**src/rtl/knock_pkg.sv**
```systemverilog
// Shared types and default timing for the knock-sensor front end.
// Timing constants are in 1 kHz clock cycles (milliseconds).
package knock_pkg;

  typedef enum logic [2:0] {
    IDLE,
    DEBOUNCE,
    PULSE,
    LOCKOUT,
    RELEASE
  } knock_st_t;

  localparam int         DEBOUNCE_MS_DEF = 20;
  localparam int         HOLD_MS_DEF     = 50;
  localparam int         REFRACT_MS_DEF  = 200;
  localparam logic [7:0] KNOCK_CNT_MAX   = 8'd255;

  function automatic int max3(input int a, input int b, input int c);
    int m;
    m = (a > b) ? a : b;
    return (m > c) ? m : c;
  endfunction

endpackage

```
**src/rtl/knock_sync.sv**
```systemverilog
// Two-flop synchroniser that brings the raw sensor line into the CLK1K domain.
module knock_sync (
  input  logic CLK1K,
  input  logic RST,
  input  logic i_d,
  output logic o_q
);

  logic r_s1;
  logic r_s2;

  always_ff @(posedge CLK1K) begin
    if (RST) begin
      r_s1 <= 1'b0;
      r_s2 <= 1'b0;
    end else begin
      r_s1 <= i_d;
      r_s2 <= r_s1;
    end
  end

  assign o_q = r_s2;

endmodule

```
**src/rtl/knock_detect.sv**
```systemverilog
// Knock-sensor conditioner: synchronise, debounce, emit one fixed-width
// active-low KNOCK strobe per accepted knock, then lock out sensor ringing.
module knock_detect
  import knock_pkg::*;
#(
  parameter int DEBOUNCE_MS = DEBOUNCE_MS_DEF,
  parameter int HOLD_MS     = HOLD_MS_DEF,
  parameter int REFRACT_MS  = REFRACT_MS_DEF
) (
  input  logic       CLK1K,
  input  logic       RST,
  input  logic       KNOCK_RAW,
  input  logic       EN,
  output logic       KNOCK,
  output logic       BUSY,
  output logic [7:0] KNOCK_CNT
);

  localparam int TW = $clog2(max3(DEBOUNCE_MS, HOLD_MS, REFRACT_MS)) + 1;
  localparam logic [TW-1:0] T_DEB  = TW'(DEBOUNCE_MS - 1);
  localparam logic [TW-1:0] T_HOLD = TW'(HOLD_MS - 1);
  localparam logic [TW-1:0] T_REF  = TW'(REFRACT_MS - 1);

  logic w_s2;

  knock_sync u_sync (
    .CLK1K (CLK1K),
    .RST   (RST),
    .i_d   (KNOCK_RAW),
    .o_q   (w_s2)
  );

  knock_st_t     r_state;
  knock_st_t     w_state_next;
  logic [TW-1:0] r_t;
  logic [TW-1:0] w_t_next;
  logic          r_knock;
  logic          w_knock_next;
  logic          r_busy;
  logic [7:0]    r_cnt;
  logic [7:0]    w_cnt_next;

  always_ff @(posedge CLK1K) begin
    if (RST) begin
      r_state <= IDLE;
      r_t     <= '0;
      r_knock <= 1'b1;
      r_busy  <= 1'b0;
      r_cnt   <= 8'd0;
    end else begin
      r_state <= w_state_next;
      r_t     <= w_t_next;
      r_knock <= w_knock_next;
      r_busy  <= (w_state_next != IDLE);
      r_cnt   <= w_cnt_next;
    end
  end

  always_comb begin
    w_state_next = r_state;
    w_t_next     = r_t;
    w_knock_next = r_knock;
    w_cnt_next   = r_cnt;
    case (r_state)
      IDLE: begin
        w_knock_next = 1'b1;
        if (EN && w_s2) begin
          w_state_next = DEBOUNCE;
          w_t_next     = '0;
        end
      end
      DEBOUNCE: begin
        // Abort has priority, so EN dropping on the final debounce cycle wins.
        if (!w_s2 || !EN) begin
          w_state_next = IDLE;
        end else if (r_t == T_DEB) begin
          w_state_next = PULSE;
          w_t_next     = '0;
          w_knock_next = 1'b0;
          w_cnt_next   = (r_cnt == KNOCK_CNT_MAX) ? r_cnt : r_cnt + 8'd1;
        end else begin
          w_t_next = r_t + 1'b1;
        end
      end
      PULSE: begin
        w_knock_next = 1'b0;
        if (r_t == T_HOLD) begin
          w_state_next = LOCKOUT;
          w_t_next     = '0;
          w_knock_next = 1'b1;
        end else begin
          w_t_next = r_t + 1'b1;
        end
      end
      LOCKOUT: begin
        if (r_t == T_REF) begin
          w_state_next = RELEASE;
          w_t_next     = '0;
        end else begin
          w_t_next = r_t + 1'b1;
        end
      end
      RELEASE: begin
        // Sensor must return low before a new knock can be considered.
        if (!w_s2) begin
          w_state_next = IDLE;
        end
      end
      default: begin
        w_state_next = IDLE;
        w_t_next     = '0;
        w_knock_next = 1'b1;
      end
    endcase
  end

  assign KNOCK     = r_knock;
  assign BUSY      = r_busy;
  assign KNOCK_CNT = r_cnt;

endmodule
```
**config.mk**
```make
export PLATFORM = asap7
export DESIGN_NAME = knock_detect
export DESIGN_NICKNAME = d
export VERILOG_FILES = /design/src/rtl/knock_pkg.sv /design/src/rtl/knock_sync.sv /design/src/rtl/knock_detect.sv
export SDC_FILE = /design/constraint.sdc
export NUM_CORES = 1
export LEC_CHECK = 0
export BUFFER_PORTS_ARGS = -buffer_cell BUFx4_ASAP7_75t_R
export CELL_PAD_IN_SITES_DETAIL_PLACEMENT = 0
export CELL_PAD_IN_SITES_GLOBAL_PLACEMENT = 1
export CORE_AREA = 1 1 7.8 8
export CORNER = BC
export DETAILED_ROUTE_END_ITERATION = 7
export DIE_AREA = 0 0 8.8 9
export PLACE_DENSITY_LB_ADDON = 0.1
export SLEW_MARGIN = 20
export SYNTH_ARGS = -nofsm -noshare
export SYNTH_HDL_FRONTEND = slang
export SYNTH_HIERARCHICAL = 1
export SYNTH_MINIMUM_KEEP_SIZE = 0
export SYNTH_SLANG_ARGS = --single-unit
```
**constraint.sdc**
```tcl
# times in ps, capacitances in fF
create_clock -name CLK1K -period 263 [get_ports CLK1K]
set_input_delay 26.3 -clock CLK1K [delete_from_list [all_inputs] [get_ports CLK1K]]
set_output_delay 26.3 -clock CLK1K [all_outputs]
set_load 10 [all_outputs]
```
* Word-level counts from Yosys, hierarchy flattened *
Index checks and enable logic that the tools add are counted.

word-level totals
  register bits = 24
  input port bits = 4
  output and inout bits = 10

cells by class
  add/sub/neg operators = 2
  eq/ne operators = 11
  mux-type cells = 17
  bitwise gates (word level) = 4
  reduce and logical (&&, ||, !) cells = 10

operator list
  kind                                           number
  two-way mux 9 bit                              5
  case mux 9 bit (5 select lines)                1
  two-way mux 3 bit                              6
  case mux 3 bit (5 select lines)                1
  adder 9 x 1 -> 9 bit, second input constant    1
  == test 9 x 5 -> 1 bit, second input constant  1
  == test 9 x 6 -> 1 bit, second input constant  1
  == test 9 x 8 -> 1 bit, second input constant  1
  adder 8 x 1 -> 8 bit, second input constant    1
  == test 8 bit, second input constant           1
  == test 3 x 2 -> 1 bit, second input constant  2
  != test 2 bit, second input constant           3
  AND reduction 3 bit                            2
  inverter 1 bit                                 4
  AND reduction 4 bit                            1
  == test 3 x 1 -> 1 bit, second input constant  1
  == test 3 bit, second input constant           1
  zero test 3 bit                                1
  two-way mux 1 bit                              3
  case mux 1 bit (3 select lines)                1
  nonzero test 3 bit                             1
  zero test 1 bit                                2
  OR reduction 2 bit                             1
  logical AND 1 bit                              1
  logical OR 1 bit                               1

* Logic depth before layout (Yosys ltp) *
Gate-level depths: netlist (run 1).

  depth after elaboration = 5
  depth in mapped cells = 7

* Cells and area by module *
Netlist (run 1), hierarchy kept.

by module, submodules not included
  module        instances  cells an instance  area an instance (um2)  sequential area each (um2)
  knock_detect  1          154                19.202                  6.415
  knock_sync    1          6                  0.919                   0.583

* Worst setup path after synthesis (run 1) *
No wires, ideal clock.

  path kind = flip-flop to flip-flop
  start = reg r_t[6]
  end = reg r_cnt[4] (netlist: KNOCK_CNT[4])
  library setup time = 15.0 ps
  arrival = 192.3 ps
  required time = 248.0 ps
  path slack = 55.7 ps
  stages on the path, launching flop included = 6
  path buffers = 0
  clock period less this slack = 207.3 ps
  cells stage by stage = DFFHQNx1 -> AND4x1 -> AND5x2 -> AND5x1 -> XNOR2x1 -> AND2x2

between the ends
  longest elaborated chain between the ends = 2

ends and longest elaborated chain
  element                               line                RTL
  start, declared                       knock_detect.sv:35  logic [TW-1:0] r_t;
  start signal, assigned                knock_detect.sv:52  r_t <= w_t_next;
  == test 9 x 5 -> 1 bit                knock_detect.sv:76  end else if (r_t == T_DEB) begin
  AND reduction 4 bit (no source line)  --
  end signal, assigned                  knock_detect.sv:55  r_cnt <= w_cnt_next;
  end, declared                         knock_detect.sv:40  logic [7:0] r_cnt;

Every way passes these cells.
A chain may end at the register's enable or synchronous reset.

* Worst setup path after layout (run 1) *
Same ends and word-level chain as after synthesis.

==> out/qor.csv, run 1 <==
stage,metric,value,unit
status,status,"complete, no violations",
synth,synth_top_area_frac,0.348,
cts,post_cts_resized,0,
cts,cts_setup_buffers,0,
synth,netlist_area,20.1,um^2
run,max_cap_viol_count,0,
worst_setup_path,crit_fanout,10,
routing,totalWireLength,334,um
cts,cts_buffers,3,
power,power.leakage,14.4,nW
timing,fmax,4.63,GHz
placed_design,place_congestion,0.509,
power,p_per_area,9600,nW/um^2
worst_setup_path,critPathRequiredTime,292,ps
placed_design,dp_hpwl,247,um
synth,synth_seq_area_share,0.348,
cts,clk-insertion-delay-late,37,ps
worst_setup_path,crit_buf_inv,0,
timing,rsz0062_at_grt,no,
timing,slew_headroom,0.735,
timing,finClkSkew,3.87,ps
worst_setup_path,path_cells,AND4x1 > AND5x2 > AND5x1 > XNOR2x1 > AND2x2,
grt,grt_use_total,0.0550,
finish,nets,176,
floorplan,die_area,79.2,um^2
floorplan,fp-row-count,25,
cts,cts_tree,built,
timing,post-route-period-util,0.822,
routing,drtIter0Drc,31,
cts,path_clk_slew,31,ps
synth,avgSynthCellArea,0.126,um^2
cts,cts-htree-levels,1,
finish,design_area,22.7,um^2
floorplan,pin_count,14,
worst_setup_path,cp_top_family,simple AND/OR/NAND/NOR gates,
finish,layout-drive-gt1-share,0.322,
worst_setup_path,worstSetupStartpoint,r_t[6],
floorplan,die_y,9,um
synth,synth.area.top_cells,"DFFHQNx1 35%, INVx1 5.2%, NAND2x1 5.2%, NOR2x1 4.3%, OR3x1 4.3%",
cts,cts_sinks,24,
floorplan,start_util,0.442,
placed_design,placed_cell_area,22.3,um^2
floorplan,core,45.6,um^2
cts,cts_root_buf,BUFx2,
synth,yosys_most_used_dff,DFFHQNx1,
routing,viasPerCell,6.09,
cts,cts_hold_buf,0,
synth,syn_inst,160,
routing,drt_first_pass_iters,2,
grt,first_global_vias,1317,
timing,hold_violations,0,
synth,synth_cell_types,37,
synth,synth-warning-count,33,
grt,grt_max_degree,18,
worst_setup_path,worstSetupPathType,reg2reg,
worst_setup_path,crit_arrival,245,ps
floorplan,die_width,8.80,um
worst_setup_path,cp_num_cells,5,
worst_setup_path,r2r-end,KNOCK_CNT[4],
routing,wl_per_cell,1.51,um
cts,clockBufferDepth,2,
timing,period_needed,216,ps
worst_hold_path,hold_depth,2,
worst_setup_path,reg2reg_from,r_t[6],
worst_setup_path,max_stage_delay,57,ps
worst_hold_path,worstHoldStart,KNOCK_RAW,
timing,slew_viol_final,0,
grt,grt_remaining_overflow,0,
timing,tns,0,ps
worst_setup_path,slowest_stage,DFFHQNx1,
synth,async_flop_share,0,
worst_setup_path,rr_worst_depth,5,
synth,syn-num-nets,164,
worst_setup_path,cp-start-kind,register,
routing,drc,0,
worst_setup_path,regToRegSetupSlack,47,ps
routing,vias,1345,
synth,synth_commonest_cells,"24 x DFFHQNx1, 24 x INVx1, 12 x NAND2x1",
synth,synth_top_area_cell,DFFHQNx1,
finish,syn2layout_area_growth,12.6,%
timing,hold_ws,4.64,ps
synth,ys_ff_latch,24,
worst_hold_path,hold_end,u_sync/r_s1,
finish,num_antenna_cells,0,
timing,setup_violations,0,
power,irDropWorstVdd,1890,uV
routing,postRouteAntennaNets,0,
worst_setup_path,end_kind,register,
timing,worst_slew_pin_slew,84.8,ps
placed_design,port_buffers,13,
grt,grt_pass1_wl,562,um
worst_hold_path,hp-class,in2reg,
-- worst max path at each step --
stage / end / slack [ps]
after floorplan: KNOCK_CNT[4] / 56
after global placement: KNOCK_CNT[4] / 51
after detailed placement: r_t[8] / 49
after CTS: KNOCK_CNT[4] / 48
after global routing: KNOCK_CNT[4] / 43
final: KNOCK_CNT[4] / 47
-- placed cells by master (no fill, tap or decap), types with 3 or more instances in the layout --
cell type  instances
AND3x1             5
DFFHQNx1          24
AND5x1             5
OR4x1              4
OA21x2             6
INVx1             24
AND4x1             7
BUFx2              3
AND2x2             9
OR2x2              4
NOR2x1            10
NAND2x1           12
BUFx4             13
OR3x1             10
XNOR2x2            4
OA211x2            4
-- power by group --
part           leakage [nW]  internal, W  switching (W)
Sequential             3.91     0.000137    0.000000479
Clock                 0.217    0.0000248      0.0000434
Combinational          10.3   0.00000466     0.00000673
Total                  14.4     0.000167      0.0000506
-- registers in the layout, summed over array words and instances (netlist names) --
| register | cells |
|---|---|
| BUSY | 1 |
| KNOCK | 1 |
| KNOCK_CNT | 8 |
| r_state | 3 |
| r_t | 9 |
| u_sync/o_q | 1 |
| u_sync/r_s1 | 1 |
-- metrics by stage --
step	power, W	setup slack (ps)	cells	util
floorplan	0.000152	55.7	160	-
global placement	0.000155	50.8	217	0.490
detailed placement	0.000155	48.8	217	0.490
CTS	0.000219	48.0	221	0.497
global route	0.000222	43.0	221	0.497
finish	0.000218	46.8	221	0.497
-- layer usage --
| metal | up-vias | wire length, um | global-route usage |
|---|---|---|---|
| M4 | 12 | 21 | 0.0156 |
| M5 | 0 | 8 | 0.0186 |
| M2 | 721 | 146 | 0.127 |
| M6 | 0 | 0 | 0 |
| M7 | - | 0 | 0 |
| M1 | 568 | - | - |
| M3 | 44 | 158 | 0.106 |
-- logic make-up after synthesis --
family | after synthesis | synth area share
simple gates | 76 | 0.378
buf+inv | 31 | 0.0841
flops | 24 | 0.348
compound gates | 22 | 0.133
xor+xnor | 7 | 0.0572
-- layout make-up --
cell class,count,area (um^2)
Fill cell,253,22.9
Multi-Input combinational cell,105,11.4
Sequential cell,24,7.00
Tap cell,50,1.46
Timing Repair Buffer,13,1.33
Inverter,25,1.11
Clock buffer,4,0.335
(Power assumes the default switching activity.)
==> inputs of run 2 (changes only) <==
==> constraint.sdc (replaced) <==
# times in ps, capacitances in fF
create_clock -name CLK1K -period 220 [get_ports CLK1K]
set_input_delay 22 -clock CLK1K [delete_from_list [all_inputs] [get_ports CLK1K]]
set_output_delay 22 -clock CLK1K [all_outputs]
set_load 10 [all_outputs]
==> run 2 against run 1 <==
  * Clock power grew 12%
  * Non-clock buffer count increased by 9
  * Total power grew 18%
  * Largest power group unchanged
  * Combinational power grew 33%
  * Die area unchanged
  * Largest cell class unchanged
  * Maximum frequency increased by 5.4%
  * Sequential share of layout area fell by 0.94 points
  * Routed wire length grew 6.0%
  * First-iteration DRC count decreased by 52%
  * Critical path type unchanged
  * Flip-flop and latch count unchanged
  * Count of clock-buffer cells in the layout shrank 1
  * Core utilization grew 1.6 points
==> out/qor.csv, run 2 (same netlist as run 1, synthesis figures left out) <==
stage,metric,value,unit,change
finish,top_register,r_t,,
finish,final_cell_count_no_fill,230,,+4.1%
cts,cts_root_buf,BUFx2,,
power,seqPwrFrac,0.643,,+0.009
placed_design,placed_cell_area,22.9,um^2,+2.7%
finish,nets,185,,+5.1%
finish,design_area,23.4,um^2,+3.2%
finish,syn2layout_area_growth,16.2,%,
cts,cts_tree,built,,
routing,wl_per_cell,1.54,um,+1.8%
worst_setup_path,path_cells,OR2x6 > OR5x1 > OR4x1 > XNOR2x1 > OA211x2,,
timing,hold_violations,0,,unchanged
routing,m2Wirelength,148,um,+1.4%
timing,setup_ws,14.8,ps,-32.0 ps
placed_design,place_congestion,0.510,,+0.26%
floorplan,fp-row-count,25,,unchanged
finish,largest_register_ffs,9,,unchanged
power,p_clk_frac,0.297,,-0.017
floorplan,pin_count,14,,unchanged
worst_setup_path,cp-start-kind,register,,
floorplan,die_width,8.80,um,unchanged
power,power.leakage,15.5,nW,+7.8%
cts,cts_sinks,24,,unchanged
timing,fmax,4.87,GHz,+5.4%
finish,final_cell_mix,"24 x DFFHQNx1, 24 x INVx1, 13 x BUFx4",,
power,power_switching,0.0000638,W,+26%
run,max_cap_viol_count,0,,unchanged
timing,slew_viol_final,0,,unchanged
worst_setup_path,end_kind,register,,
timing,setup_violations,0,,unchanged
worst_setup_path,critPathRequiredTime,257,ps,-35 ps
finish,layout-drive-gt1-share,0.356,,+0.0339
floorplan,die_area,79.2,um^2,unchanged
cts,clockBufferDepth,2,,unchanged
worst_hold_path,hp-class,in2reg,,
grt,grt_remaining_overflow,0,,unchanged
grt,first_global_vias,1357,,+3.0%
finish,num_antenna_cells,0,,unchanged
power,intPower,0.000192,W,+15%
worst_setup_path,max_stage_delay,58,ps,+2 ps
routing,wl_m3,177,um,+12%
floorplan,die_y,9,um,unchanged
worst_setup_path,worstSetupPathType,reg2reg,,
placed_design,pre_cts_ws,13.8,ps,-35.0 ps
floorplan,start_util,0.442,,unchanged
cts,path_clk_slew,33,ps,+2 ps
routing,drtIter0Drc,15,,-52%
worst_setup_path,crit_fanout,6,,-4
timing,post-route-period-util,0.933,,+0.111
placed_design,port_buffers,13,,unchanged
worst_setup_path,slowest_stage,DFFHQNx1,,
routing,postRouteAntennaNets,0,,unchanged
cts,cts-htree-levels,1,,unchanged
power,irDropWorstVdd,2460,uV,+31%
routing,vias,1428,,+6.2%
worst_setup_path,cp_top_family,simple AND/OR/NAND/NOR gates,,
grt,grt_use_total,0.0580,,+0.00295
floorplan,core,45.6,um^2,unchanged
placed_design,dp_hpwl,266,um,+7.7%
power,power,0.000256,W,+18%
timing,tns,0,ps,unchanged
grt,grt_max_degree,18,,unchanged
timing,period_needed,205,ps,-11.0 ps
cts,clk-insertion-delay-late,38,ps,about the same
cts,cts_buffers,3,,unchanged
timing,rsz0062_at_grt,no,,
finish,fill_cells,257,,+1.6%
timing,worst_slew_pin_slew,89.1,ps,+4.31 ps
grt,grt_pass1_wl,586,um,+4.3%
placed_design,post-place-cells,224,,+3.2%
power,switching_share,0.249,,+0.0162
routing,totalWireLength,354,um,+6.0%
routing,drc,0,,unchanged
power,p_comb_frac,0.059,,+0.007
routing,m4_length,19,um,-9.5%
power,p_per_area,11000,nW/um^2,+14%
routing,viasPerCell,6.21,,+2.0%
status,status,"complete, no violations",,
routing,drt_first_pass_iters,3,,+1
worst_setup_path,crit_arrival,242,ps,-3 ps
worst_setup_path,crit_buf_inv,0,,unchanged
timing,finClkSkew,3.98,ps,+0.108 ps
timing,slew_headroom,0.722,,-0.0135
## run 2: worst min-delay path, stage by stage
cell	delay, ps
BUFx2	10
BUFx4	22
AOI21x1	7
## run 2: layout make-up
| type | instances | area [um^2] | area share |
|---|---|---|---|
| flip-flops and latches | 24 | 7.00 | 0.299 |
| clock inverters | 1 | 0.0729 | 0.00312 |
| inverters | 25 | 1.11 | 0.0474 |
| well taps | 50 | 1.46 | 0.0624 |
| repair buffers | 22 | 2.08 | 0.0892 |
| clock buffers | 3 | 0.219 | 0.00936 |
| multi-input cells | 105 | 11.4 | 0.489 |
## run 2: power groups by stage
stage	Combinational, W	Clock [W]	Sequential, W
6_report	0.0000152	0.0000761	0.000165
5_1_grt	0.0000159	0.0000818	0.000165
4_1_cts	0.0000152	0.0000790	0.000165
3_5_place_dp	0.0000144	0	0.000171
3_3_place_gp	0.0000143	0	0.000171
2_1_floorplan	0.0000107	0	0.000171
## run 2: worst paths after layout
| check | from | to | cells after the start | slack (ps) |
|---|---|---|---|---|
| worst max register to register | r_t[0] | r_t[8] | 5 | 15 |
| worst min-delay path | RST | BUSY | 3 | 10 |
| worst min register to register | u_sync/r_s1 | u_sync/o_q | 1 | 35 |
| worst max-delay path | r_t[0] | r_t[8] | 5 | 15 |
## run 2: per-stage QoR
step / util / hold slack, ps
finish: 0.513 / 9.85
detailed placement: 0.503 / 33.9
global route: 0.513 / 9.42
global placement: 0.503 / 33.7
CTS: 0.513 / 9.15
floorplan: - / 17.2
## run 2: metal layers
| layer | global-route usage | vias up | share of wire |
|---|---|---|---|
| M7 | 0 | - | 0 |
| M6 | 0 | 0 | 0 |
| M5 | 0.0225 | 0 | 0.028 |
| M4 | 0.0161 | 11 | 0.054 |
| M3 | 0.121 | 43 | 0.50 |
| M2 | 0.121 | 788 | 0.42 |
| M1 | - | 586 | - |
## run 2: what timing repair did
action / CTS / global route
gates resized for setup: 0 / 0
setup endpoints to repair: 0 / 0
endpoints found under the hold margin: 5 / 0
setup buffers: 0 / 0
hold buffers: 2 / 0
